$ cat config.mk
export PLATFORM = asap7
export DESIGN_NAME = traffic_sensor_agent_flat
export DESIGN_NICKNAME = d
export VERILOG_FILES = /design/src/rtl/traffic_sensor_agent_pkg.sv /design/src/rtl/traffic_sensor_agent_if.sv /design/src/rtl/traffic_sensor_agent_lane.sv /design/src/rtl/traffic_sensor_agent.sv /design/src/flat_wrapper.sv
export SDC_FILE = /design/constraint.sdc
export NUM_CORES = 1
export LEC_CHECK = 0
export ABC_AREA = 1
export BUFFER_PORTS_ARGS = -buffer_cell BUFx2_ASAP7_75t_R
export CAP_MARGIN = 20
export CORE_UTILIZATION = 55
export CORNER = BC
export DETAILED_ROUTE_END_ITERATION = 10
export PLACE_DENSITY = 0.77
export SYNTH_ARGS = -nofsm -noshare
export SYNTH_HDL_FRONTEND = slang
export SYNTH_SLANG_ARGS = --single-unit
$ cat constraint.sdc
# times in ps, capacitances in fF
create_clock -name clk -period 240 [get_ports clk]
set_input_delay 60 -clock clk [delete_from_list [all_inputs] [get_ports clk]]
set_output_delay 60 -clock clk [all_outputs]
set_load 1 [all_outputs]
$ cat src/rtl/traffic_sensor_agent_pkg.sv
// Shared types for the traffic sensor agent: lane FSM states and lane indices.
package traffic_pkg;
    typedef enum logic [1:0] {IDLE, WAIT, CROSS, EXIT} lane_state_t;

    localparam int LANE_N    = 0;
    localparam int LANE_S    = 1;
    localparam int LANE_E    = 2;
    localparam int NUM_LANES = 3;
endpackage

$ cat src/rtl/traffic_sensor_agent_if.sv
// Sensor/grant bundle between the vehicle-side agent (slave) and the environment (master).
interface traffic_sensor_agent_if #(
    parameter int CNT_W = 16
);
    logic             arrive_n, arrive_s, arrive_e;
    logic             n_go, s_go, e_go;
    logic             n_sense, s_sense, e_sense;
    logic [2:0]       drop_x;
    logic [2:0]       starve_x;
    logic             collision;
    logic [CNT_W-1:0] served_n, served_s, served_e;

    modport master (
        output arrive_n, arrive_s, arrive_e, n_go, s_go, e_go,
        input  n_sense, s_sense, e_sense, drop_x, starve_x, collision,
        input  served_n, served_s, served_e
    );

    modport slave (
        input  arrive_n, arrive_s, arrive_e, n_go, s_go, e_go,
        output n_sense, s_sense, e_sense, drop_x, starve_x, collision,
        output served_n, served_s, served_e
    );
endinterface

$ cat src/rtl/traffic_sensor_agent_lane.sv
// One lane: saturating arrival queue, IDLE/WAIT/CROSS/EXIT FSM, wait/cross timers, served counter.
module traffic_lane_agent
    import traffic_pkg::*;
#(
    parameter int QDEPTH_W   = 3,
    parameter int CROSS_CYC  = 4,
    parameter int STARVE_CYC = 64,
    parameter int CNT_W      = 16
) (
    input  logic             clk,
    input  logic             reset_n,
    input  logic             i_arrive,
    input  logic             i_go,
    output logic             o_sense,
    output logic             o_drop,
    output logic             o_starve,
    output logic             o_cross,
    output logic [CNT_W-1:0] o_served
);
    localparam int WAIT_W  = (STARVE_CYC > 1) ? $clog2(STARVE_CYC) : 1;
    localparam int CROSS_W = (CROSS_CYC > 1) ? $clog2(CROSS_CYC) : 1;
    localparam logic [QDEPTH_W-1:0] QMAX       = '1;
    localparam logic [WAIT_W-1:0]   WAIT_LAST  = WAIT_W'(STARVE_CYC - 1);
    localparam logic [CROSS_W-1:0]  CROSS_LOAD = CROSS_W'(CROSS_CYC - 1);

    lane_state_t         r_state;
    logic [QDEPTH_W-1:0] r_q;
    logic [WAIT_W-1:0]   r_wait;
    logic [CROSS_W-1:0]  r_cross;
    logic                r_starve;
    logic [CNT_W-1:0]    r_served;
    logic                w_deq;
    logic                w_full;

    // An idle lane takes the next car straight from the queue, or the arriving car if the queue is empty.
    assign w_deq  = (r_state == IDLE) && ((r_q != '0) || i_arrive);
    assign w_full = (r_q == QMAX);
    assign o_drop = i_arrive && !w_deq && w_full;

    assign o_sense  = (r_state == WAIT) || (r_state == CROSS);
    assign o_cross  = (r_state == CROSS);
    assign o_starve = r_starve;
    assign o_served = r_served;

    always_ff @(posedge clk or negedge reset_n) begin
        if (!reset_n) begin
            r_state  <= IDLE;
            r_q      <= '0;
            r_wait   <= '0;
            r_cross  <= '0;
            r_starve <= 1'b0;
            r_served <= '0;
        end else begin
            if (i_arrive && !w_deq && !w_full)
                r_q <= r_q + 1'b1;
            else if (!i_arrive && w_deq)
                r_q <= r_q - 1'b1;

            case (r_state)
                IDLE: begin
                    if (w_deq) begin
                        r_state <= WAIT;
                        r_wait  <= '0;
                    end
                end
                WAIT: begin
                    if (i_go) begin
                        r_state <= CROSS;
                        r_cross <= CROSS_LOAD;
                    end else if (r_wait == WAIT_LAST) begin
                        r_starve <= 1'b1;
                    end else begin
                        r_wait <= r_wait + 1'b1;
                    end
                end
                CROSS: begin
                    // go may fall mid-crossing; the car finishes regardless.
                    if (r_cross == '0) begin
                        r_state  <= EXIT;
                        r_served <= r_served + 1'b1;
                    end else begin
                        r_cross <= r_cross - 1'b1;
                    end
                end
                EXIT: begin
                    if (!i_go) r_state <= IDLE;
                end
                default: r_state <= IDLE;
            endcase
        end
    end
endmodule

$ cat src/rtl/traffic_sensor_agent.sv
// Three independent lane agents plus the sticky E-vs-N/S collision detector.
module traffic_sensor_agent
    import traffic_pkg::*;
#(
    parameter int QDEPTH_W   = 3,
    parameter int CROSS_CYC  = 4,
    parameter int STARVE_CYC = 64,
    parameter int CNT_W      = 16
) (
    input  logic                   clk,
    input  logic                   reset_n,
    traffic_sensor_agent_if.slave  bus
);
    logic [NUM_LANES-1:0]            w_arrive;
    logic [NUM_LANES-1:0]            w_go;
    logic [NUM_LANES-1:0]            w_sense;
    logic [NUM_LANES-1:0]            w_drop;
    logic [NUM_LANES-1:0]            w_starve;
    logic [NUM_LANES-1:0]            w_cross;
    logic [NUM_LANES-1:0][CNT_W-1:0] w_served;
    logic                            r_collision;

    assign w_arrive = {bus.arrive_e, bus.arrive_s, bus.arrive_n};
    assign w_go     = {bus.e_go, bus.s_go, bus.n_go};

    for (genvar i = 0; i < NUM_LANES; i++) begin : g_lane
        traffic_lane_agent #(
            .QDEPTH_W  (QDEPTH_W),
            .CROSS_CYC (CROSS_CYC),
            .STARVE_CYC(STARVE_CYC),
            .CNT_W     (CNT_W)
        ) u_lane (
            .clk      (clk),
            .reset_n  (reset_n),
            .i_arrive (w_arrive[i]),
            .i_go     (w_go[i]),
            .o_sense  (w_sense[i]),
            .o_drop   (w_drop[i]),
            .o_starve (w_starve[i]),
            .o_cross  (w_cross[i]),
            .o_served (w_served[i])
        );
    end

    // N and S share a compatible path; only E against either of them is a conflict.
    always_ff @(posedge clk or negedge reset_n) begin
        if (!reset_n)
            r_collision <= 1'b0;
        else if (w_cross[LANE_E] && (w_cross[LANE_N] || w_cross[LANE_S]))
            r_collision <= 1'b1;
    end

    assign bus.n_sense   = w_sense[LANE_N];
    assign bus.s_sense   = w_sense[LANE_S];
    assign bus.e_sense   = w_sense[LANE_E];
    assign bus.drop_x    = w_drop;
    assign bus.starve_x  = w_starve;
    assign bus.collision = r_collision;
    assign bus.served_n  = w_served[LANE_N];
    assign bus.served_s  = w_served[LANE_S];
    assign bus.served_e  = w_served[LANE_E];
endmodule
$ cat src/flat_wrapper.sv
// flat-port wrapper written by rule: the top's interface ports become plain ports
module traffic_sensor_agent_flat import traffic_pkg::*;
#(
    parameter int QDEPTH_W   = 3,
    parameter int CROSS_CYC  = 4,
    parameter int STARVE_CYC = 64,
    parameter int CNT_W      = 16
)
  (clk, reset_n, bus_arrive_n, bus_arrive_s, bus_arrive_e, bus_n_go, bus_s_go, bus_e_go, bus_n_sense, bus_s_sense, bus_e_sense, bus_drop_x, bus_starve_x, bus_collision, bus_served_n, bus_served_s, bus_served_e);
  traffic_sensor_agent_if #(.CNT_W(CNT_W)) bus_i ();
  input  logic clk;
  input  logic reset_n;
  input wire logic [$bits(bus_i.arrive_n)-1:0] bus_arrive_n;
  input wire logic [$bits(bus_i.arrive_s)-1:0] bus_arrive_s;
  input wire logic [$bits(bus_i.arrive_e)-1:0] bus_arrive_e;
  input wire logic [$bits(bus_i.n_go)-1:0] bus_n_go;
  input wire logic [$bits(bus_i.s_go)-1:0] bus_s_go;
  input wire logic [$bits(bus_i.e_go)-1:0] bus_e_go;
  output wire logic [$bits(bus_i.n_sense)-1:0] bus_n_sense;
  output wire logic [$bits(bus_i.s_sense)-1:0] bus_s_sense;
  output wire logic [$bits(bus_i.e_sense)-1:0] bus_e_sense;
  output wire logic [$bits(bus_i.drop_x)-1:0] bus_drop_x;
  output wire logic [$bits(bus_i.starve_x)-1:0] bus_starve_x;
  output wire logic [$bits(bus_i.collision)-1:0] bus_collision;
  output wire logic [$bits(bus_i.served_n)-1:0] bus_served_n;
  output wire logic [$bits(bus_i.served_s)-1:0] bus_served_s;
  output wire logic [$bits(bus_i.served_e)-1:0] bus_served_e;
  assign bus_i.arrive_n = bus_arrive_n;
  assign bus_i.arrive_s = bus_arrive_s;
  assign bus_i.arrive_e = bus_arrive_e;
  assign bus_i.n_go = bus_n_go;
  assign bus_i.s_go = bus_s_go;
  assign bus_i.e_go = bus_e_go;
  assign bus_n_sense = bus_i.n_sense;
  assign bus_s_sense = bus_i.s_sense;
  assign bus_e_sense = bus_i.e_sense;
  assign bus_drop_x = bus_i.drop_x;
  assign bus_starve_x = bus_i.starve_x;
  assign bus_collision = bus_i.collision;
  assign bus_served_n = bus_i.served_n;
  assign bus_served_s = bus_i.served_s;
  assign bus_served_e = bus_i.served_e;
  traffic_sensor_agent #(.QDEPTH_W(QDEPTH_W), .CROSS_CYC(CROSS_CYC), .STARVE_CYC(STARVE_CYC), .CNT_W(CNT_W)) u_core (.clk(clk), .reset_n(reset_n), .bus(bus_i));
endmodule
==> flow_summary.ini, run 1 <==
[clock_tree]
cts_buffer_depth = 2
path_clk_slew_ps = 19
cts.sinks = 91
cts_tree = built
root_buffer = BUFx4
h-tree-depth = 3
clk_latency_ps = 47
ctsHoldBuffers = 0
cts_inserted_buffers = 9

[power]
power-per-cell-area_mw_per_mm2 = 21870
power.leakage_nw = 47.92
peakVddDrop_mv = 6.004

[global_route]
grt-ovfl-total = 0
grt_pass1_wl_um = 2381
track_usage_pct = 8.376
grt_max_degree = 39
grt_pass1_vias = 5542

[worst_setup_path]
cp_top_family = flip-flops
start_kind = flop
rr_worst_depth = 5
cp_slowest_cell = DFFASRHQNx1
worstSetupPathType = reg -> out
worstPathCellList = BUFx3 -> NAND2x1 -> NAND2x1 -> NOR2x1 -> BUFx2
critPathCaptureType = output port
cp_max_fo = 3
r2r-end = u_core.g_lane[2].u_lane.o_served[1]$_DFFE_PN0P_
max_stage_delay_ps = 52
rrSetupSlack_ps = 35
r2r-start = u_core.g_lane[2].u_lane.r_state[0]$_DFFE_PN0P_
cp.arrival_ps = 172
path_buf_inv = 2
worstPathRequired_ps = 180
cp.depth = 5
cpMostUsedCell = NAND2x1

[detailed_routing]
wire_per_inst_um = 1.535
vias = 5600
drt_iter0_markers = 63
ant_nets = 0
vias_per_cell = 6.147
drt_first_pass_iters = 4
route.final.wire_length_um = 1398
drcViolationCount = 0

[cells_and_area]
drive_above_1_share_pct = 23.44
final_cell_count_no_fill = 911
final_nets = 826
antenna_cells_inserted = 0
area_growth_pct = 14.83

[synthesis]
synth.ff_latch_count = 91
yosys-top-cells-area = DFFASRHQNx1 (40%), NAND2x1 (11%), NOR2x1 (10%)
seq_area_frac_synth_pct = 39.60
synth_top_cell_area_share_pct = 39.60
synthArstFlopShare_pct = 100.0
synthCells = 653
yosys_warnings = 1
ys.flop_type = DFFASRHQNx1
synth_area_um2 = 87.10
synth.largest_area_cell = DFFASRHQNx1
ys_types = 35
synth_area_per_cell_um2 = 0.1334

[floorplan]
dieArea_um2 = 212.7
row_count = 46
ios = 66
fp.coreArea_um2 = 155.6
start_util_pct = 55.98
fp.dieH_um = 14.58
fp.dieW_um = 14.58

[sta]
setup_viol = 0
maxSlewViolCount = 0
rsz0062_at_grt = false
finalCritPeriodShare_pct = 96.80
tightestPinTransition_ps = 100.8
slew_headroom_pct = 68.50
finalCriticalPeriod_ps = 232.3
hold_viol = 0
skew_ps = 2.822
finalSetupTns_ps = 0
fmax_mhz = 4304

[placement]
port_buffers = 65
dp_hpwl_um = 1105
globalplace.congestion = 0.5654
dp_cells = 889

[run]
cap_violations = 0

[worst_hold_path]
min_path_type = in -> async

[status]
status = complete, no violations
[metal layers]
| metal | vias to the layer above | GRT usage, % | share of wire [%] | routed length (um) |
|---|---|---|---|---|
| M1 | 2234 | - | - | - |
| M4 | 57 | 1.907 | 6.4 | 90 |
| M6 | 0 | 0 | 0 | 0 |
| M5 | 0 | 2.747 | 3.7 | 52 |
| M2 | 3091 | 17.63 | 37 | 514 |
| M7 | - | 0 | 0 | 0 |
| M3 | 218 | 18.38 | 53 | 741 |
[worst max-delay path by stage]
stage / start / endpoint / slack, ps
global route: u_core.g_lane[1].u_lane.r_state[1]$_DFFE_PN0P_ / bus_drop_x[1] / 0.1
finish: u_core.g_lane[2].u_lane.r_state[1]$_DFFE_PN0P_ / bus_drop_x[2] / 8
CTS: u_core.g_lane[0].u_lane.r_state[1]$_DFFE_PN0P_ / bus_drop_x[0] / 0.09
floorplan: u_core.g_lane[2].u_lane.r_state[1]$_DFFE_PN0P_ / u_core.g_lane[2].u_lane.o_served[8]$_DFFE_PN0P_ / 58
global placement: u_core.g_lane[2].u_lane.r_state[1]$_DFFE_PN0P_ / u_core.g_lane[2].u_lane.o_served[1]$_DFFE_PN0P_ / 42
detailed placement: u_core.g_lane[2].u_lane.r_state[1]$_DFFE_PN0P_ / u_core.g_lane[2].u_lane.o_served[1]$_DFFE_PN0P_ / 40
[placed cells by master, fill, tap and decap left out, drive strengths merged]
master / instances
AOI21: 21
NAND2: 123
NAND3: 5
NOR3: 12
AO31: 1
INV: 109
AND2: 11
AOI22: 3
AO21: 34
OR2: 2
TIEHI: 91
NOR2: 109
OAI21: 44
DFFASRHQN: 91
BUF: 89
XOR2: 36
OR5: 1
OR4: 2
AND4: 1
OA21: 14
XNOR2: 2
AND3: 18
[power by group]
group	switching [mW]	total, mW	leakage (nW)	internal (mW)
registers	0.145	0.739	9.67	0.594
logic	0.684	1.15	37.2	0.461
clock network	0.175	0.303	1.00	0.129
total	1.00	2.19	47.9	1.18
[kinds of logic after synthesis]
family,after synthesis,share of synthesized area [%]
simple gates,284,31.69
other cells,1,0.05022
flops,91,39.60
compound gates,117,14.58
buf+inv,122,7.047
xor+xnor,38,7.030
[through the flow]
step / cell area (um2) / power, mW / worst slack [ps] / hold WS (ps) / util [%]
final: 100.0 / 2.188 / 7.676 / 19.19 / 64.28
after global routing: 100.0 / 2.276 / 0.1085 / 19.30 / 64.28
after CTS: 99.55 / 2.171 / 0.09416 / 21.35 / 63.98
after detailed placement: 97.64 / 1.838 / 39.76 / 38.08 / 62.75
after global placement: 97.64 / 1.816 / 42.46 / 37.30 / 62.75
after floorplan: 91.04 / 1.689 / 58.43 / 35.90 / -
[registers in the layout, summed over array words and instances (netlist names)]
name                           count
u_core.bus.collision               1
u_core.g_lane.u_lane.r_wait       18
u_core.g_lane.u_lane.o_served     48
u_core.g_lane.u_lane.r_q           9
u_core.g_lane.u_lane.o_starve      3
u_core.g_lane.u_lane.r_cross       6
u_core.g_lane.u_lane.r_state       6
[area by class of cell]
type                    instances  area (um2)
fillers                       892       55.58
multi-input cells             439       46.54
well taps                      92       2.683
flip-flops and latches         91       34.50
repair buffers                 77       5.963
tie cells                      91       3.980
clock buffers                  12       1.298
inverters                     109       5.059
[Yosys cell counts (2+ instances only)]
library cell,count
AND2x2,11
AND3x1,16
AO21x1,31
AO21x2,3
AOI21x1,21
AOI22x1,3
BUFx2,8
BUFx3,3
DFFASRHQNx1,91
INVx1,99
INVx2,5
INVx3,2
INVx4,3
NAND2x1,113
NAND2x2,10
NAND3x1,3
NAND3x2,2
NOR2x1,101
NOR2x2,8
NOR3x1,12
OA21x2,14
OAI21x1,44
OR2x2,2
OR4x1,2
XNOR2x2,2
XOR2x1,2
XOR2x2,34
[worst register-to-register path: stages, from the launching register on]
cell and delay (ps):
DFFASRHQNx1 54, BUFx3 23, NAND2x2 15, NOR2x2 22
INVx1 49, OA21x2 29
[what timing repair did]
item	in CTS	in global routing
cloned	0	0
setup buffers	7	3
endpoints found under the setup margin	4	4
pin swaps	0	3
resized for setup	0	4
No activity file was read; power rests on OpenSTA's default activity.
==> inputs of run 2 (changes only) <==
--- a/config.mk
+++ b/config.mk
@@ -8,10 +8,11 @@
 export ABC_AREA = 1
 export BUFFER_PORTS_ARGS = -buffer_cell BUFx2_ASAP7_75t_R
 export CAP_MARGIN = 20
-export CORE_UTILIZATION = 55
+export CORE_MARGIN = 2
+export CORE_UTILIZATION = 40
 export CORNER = BC
 export DETAILED_ROUTE_END_ITERATION = 10
-export PLACE_DENSITY = 0.77
+export SKIP_CTS_REPAIR_TIMING = 1
 export SYNTH_ARGS = -nofsm -noshare
 export SYNTH_HDL_FRONTEND = slang
 export SYNTH_SLANG_ARGS = --single-unit
==> flow_summary.ini, run 2 (same netlist as run 1, synthesis figures left out) <==
[worst_setup_path]
critPathCaptureType = output port
worstSetupPathType = reg -> out
r2r-end = u_core.g_lane[2].u_lane.o_served[1]$_DFFE_PN0P_
max_stage_delay_ps = 65
start_kind = flop
rrSetupSlack_ps = 28
worstPathCellList = NOR2x1 -> INVx2 -> NAND2x2 -> BUFx3
rr_worst_depth = 4
worstPathRequired_ps = 180
cp_slowest_cell = DFFASRHQNx1
cp_top_family = flip-flops
cp_max_fo = 4
cp.arrival_ps = 175
r2r-start = u_core.g_lane[2].u_lane.r_state[0]$_DFFE_PN0P_
path_buf_inv = 2

[sta]
hold_viol = 0
fmax_mhz = 4251
setup_viol = 0
slew_headroom_pct = 72.81
finalCritPeriodShare_pct = 98.02
whs_ps = 13.35
maxSlewViolCount = 0
skew_ps = 4.065
finalCriticalPeriod_ps = 235.2
rsz0062_at_grt = true
tightestPinTransition_ps = 87.01

[detailed_routing]
drt_first_pass_iters = 4
route.final.wire_length_um = 1492
vias_per_cell = 5.959
drcViolationCount = 0
vias = 5613
ant_nets = 0
drt_iter0_markers = 67
wire_per_inst_um = 1.584

[floorplan]
fp.coreArea_um2 = 214.2
dieArea_um2 = 351.8
fp.dieH_um = 18.76
start_util_pct = 40.67
row_count = 54
ios = 66
fp.dieW_um = 18.76

[worst_hold_path]
min_path_type = in -> async

[placement]
dp_cells = 906
port_buffers = 65
dpl_cell_area_um2 = 98.14
globalplace.congestion = 0.5524
dp_hpwl_um = 1193

[clock_tree]
root_buffer = BUFx4
cts_inserted_buffers = 9
cts_buffer_depth = 2
path_clk_slew_ps = 21
h-tree-depth = 3
clk_latency_ps = 50
cts_tree = built
cts.sinks = 91

[global_route]
track_usage_pct = 5.293
grt_pass1_wl_um = 2465
grt-ovfl-total = 0
grt_max_degree = 40
grt_pass1_vias = 5319

[cells_and_area]
fillers = 1131
largest_reg_flops = 48
final_util_pct = 47.73
drive_above_1_share_pct = 25.06
final_cell_count_no_fill = 942
final_common_cell = NAND2x1
final_nets = 837
final_cell_mix = NAND2x1 (109), NOR2x1 (100), INVx1 (98), DFFASRHQNx1 (91), TIEHIx1 (91)
final_area_um2 = 102.2
area_growth_pct = 17.36
antenna_cells_inserted = 0

[power]
switching_power_mw = 1.042
p_int_mw = 1.271
power.leakage_nw = 49.49
power_frac_comb_pct = 53.0
netSwitchingFraction_pct = 45.04
power-per-cell-area_mw_per_mm2 = 22630
power_frac_seq_pct = 31.4
peakVddDrop_mv = 6.595
finalPower_mw = 2.313
power.share.clock_pct = 15.6

[run]
cap_violations = 0

[status]
status = complete, no violations
[run 2: final cells by class]
cell class	count	area [um2]	area share [%]
well taps	108	3.149	3.081
repair buffers	88	7.071	6.918
clock buffers	13	1.531	1.498
inverters	109	5.045	4.935
clock inverters	3	0.2333	0.2282
multi-input cells	439	46.71	45.70
flip-flops and latches	91	34.50	33.75
tie cells	91	3.980	3.894
[run 2: per-stage QoR]
step,worst slack [ps],TNS (ps)
finish,4.760,0
global route,-4.126,-4.126
CTS,-14.99,-37.37
detailed placement,37.38,0
global placement,40.81,0
floorplan,58.43,0
[run 2: power by group through the flow]
stage / clock network, mW / registers, mW / logic, mW
floorplan: 0 / 0.750 / 0.939
global placement: 0 / 0.765 / 1.06
detailed placement: 0 / 0.769 / 1.07
CTS: 0.372 / 0.755 / 1.08
global route: 0.388 / 0.735 / 1.29
finish: 0.361 / 0.727 / 1.23
[run 2: worst max-delay path by stage]
| stage | start | to | slack [ps] | cells after the start |
|---|---|---|---|---|
| final | u_core.g_lane[2].u_lane.r_state[0]$_DFFE_PN0P_ | bus_e_sense | 5 | 4 |
| after CTS | u_core.g_lane[2].u_lane.r_state[1]$_DFFE_PN0P_ | bus_e_sense | -15 | 5 |
| after floorplan | u_core.g_lane[2].u_lane.r_state[1]$_DFFE_PN0P_ | u_core.g_lane[2].u_lane.o_served[8]$_DFFE_PN0P_ | 58 | 6 |
| after global placement | u_core.g_lane[2].u_lane.r_state[1]$_DFFE_PN0P_ | u_core.g_lane[2].u_lane.o_served[1]$_DFFE_PN0P_ | 41 | 5 |
| after global routing | u_core.g_lane[2].u_lane.r_state[0]$_DFFE_PN0P_ | bus_e_sense | -4 | 4 |
| after detailed placement | u_core.g_lane[2].u_lane.r_state[1]$_DFFE_PN0P_ | u_core.g_lane[2].u_lane.o_served[1]$_DFFE_PN0P_ | 37 | 5 |
[run 2: layer usage]
metal  routed length [um]  global-route usage [%]
M2                    593                   11.57
M3                    761                   11.03
M4                     83                   1.567
M5                     53                   1.578
M6                      0                       0
M7                      0                       0
==> inputs of run 3 (changes only) <==
==> constraint.sdc (replaced) <==
# times in ps, capacitances in fF
create_clock -name clk -period 240 [get_ports clk]
set_input_delay 48 -clock clk [delete_from_list [all_inputs] [get_ports clk]]
set_output_delay 48 -clock clk [all_outputs]
set_load 1 [all_outputs]
==> flow_summary.ini, run 3 (same netlist as run 1, synthesis figures left out) <==
[status]
status = complete, no violations

[floorplan]
ios = 66
fp.coreArea_um2 = 214.2
fp.dieH_um = 18.76
fp.dieW_um = 18.76
dieArea_um2 = 351.8
row_count = 54
start_util_pct = 40.67

[cells_and_area]
final_common_cell = NAND2x1
final_util_pct = 46.82
final_area_um2 = 100.3
antenna_cells_inserted = 0
area_growth_pct = 15.12
final_cell_mix = NAND2x1 (113), NOR2x1 (101), INVx1 (98), DFFASRHQNx1 (91), TIEHIx1 (91)
largest_reg_flops = 48
drive_above_1_share_pct = 22.89
fillers = 1148
final_nets = 821

[detailed_routing]
wire_per_inst_um = 1.606
drcViolationCount = 0
ant_nets = 0
vias = 5504
route.final.wire_length_um = 1486
drt_iter0_markers = 158
vias_per_cell = 5.950
drt_first_pass_iters = 4

[sta]
maxSlewViolCount = 0
setup_viol = 0
skew_ps = 3.634
tightestPinTransition_ps = 88.93
hold_viol = 0
finalCritPeriodShare_pct = 95.90
finalSetupTns_ps = 0
slew_headroom_pct = 72.21
finalCriticalPeriod_ps = 230.2
fmax_mhz = 4345

[worst_setup_path]
worstPathRequired_ps = 192
start_kind = flop
worstSetupPathType = reg -> out
critPathCaptureType = output port
r2r-start = u_core.g_lane[2].u_lane.r_state[0]$_DFFE_PN0P_
startpoint = u_core.g_lane[1].u_lane.r_state[0]$_DFFE_PN0P_
cp.arrival_ps = 182
cp_max_fo = 5

[clock_tree]
root_buffer = BUFx4
clk_latency_ps = 49
path_clk_slew_ps = 19
cts_inserted_buffers = 9
cts.sinks = 91
cts_buffer_depth = 2
cts_tree = built
h-tree-depth = 3

[worst_hold_path]
min_path_type = in -> async

[placement]
dp_hpwl_um = 1183
globalplace.congestion = 0.5586
port_buffers = 65
dpl_cell_area_um2 = 98.14

[global_route]
m4_usage_pct = 1.298
track_usage_pct = 5.340
grt_max_degree = 30
m2_usage_pct = 11.99
grt_pass1_wl_um = 2491
grt-ovfl-total = 0
grt_pass1_vias = 5287
grt.busiest_layer = M2
grtUsagem3_pct = 10.92

[power]
finalPower_mw = 2.199
power.leakage_nw = 47.67
peakVddDrop_mv = 6.320
power-per-cell-area_mw_per_mm2 = 21930

[run]
cap_violations = 0
[run 3: changes by cell type in the layout (fill, tap and decap cells not counted), sizes merged]
cell  previous run  this run
INV            112       110
BUF            101        86
[run 3: per-stage QoR]
step,setup WS (ps),hold slack (ps),instances
2_1_floorplan,58.43,31.10,743
3_3_place_gp,40.58,37.41,906
3_5_place_dp,36.64,37.40,906
4_1_cts,-6.744,7.048,921
5_1_grt,-0.1663,4.677,925
6_report,9.830,6.722,925
[run 3: final timing paths]
kind	endpoint	slack, ps	cells past startpoint
setup / recovery	bus_s_sense	10	4
hold / removal	u_core.g_lane[0].u_lane.o_served[7]$_DFFE_PN0P_	7	1
setup reg to reg	u_core.g_lane[2].u_lane.o_served[1]$_DFFE_PN0P_	42	5
hold reg to reg	u_core.bus.collision$_DFFE_PN0P_	39	1
max in group asynchronous	u_core.g_lane[1].u_lane.r_state[0]$_DFFE_PN0P_	168	2
min in group clk	u_core.g_lane[0].u_lane.r_state[1]$_DFFE_PN0P_	19	2
[run 3: layout make-up]
| class | count | area, um2 | share of cell area, % |
|---|---|---|---|
| Multi-Input combinational cell | 439 | 46.42 | 46.30 |
| Tie cell | 91 | 3.980 | 3.970 |
| Clock buffer | 14 | 1.691 | 1.687 |
| Tap cell | 108 | 3.149 | 3.141 |
| Sequential cell | 91 | 34.50 | 34.40 |
| Inverter | 109 | 5.045 | 5.031 |
| Timing Repair Buffer | 72 | 5.409 | 5.395 |
| Clock inverter | 1 | 0.07290 | 0.07271 |
[run 3: worst max-delay path, stage by stage (launching register included)]
cell and delay, ps:
DFFASRHQNx1 62, NOR2x1 29, INVx2 14, NAND2x1 11, BUFx2 16
[run 3: routing by layer]
layer | share of wire, % | wire length [um]
M7 | 0 | 0
M6 | 0 | 0
M5 | 4.2 | 62
M4 | 5.7 | 84
M3 | 50 | 738
M2 | 40 | 599
[run 3: where the power goes]
part           switching, mW  internal, mW
clock                  0.188         0.172
sequential             0.152         0.594
combinational          0.659         0.434
total                  0.999          1.20
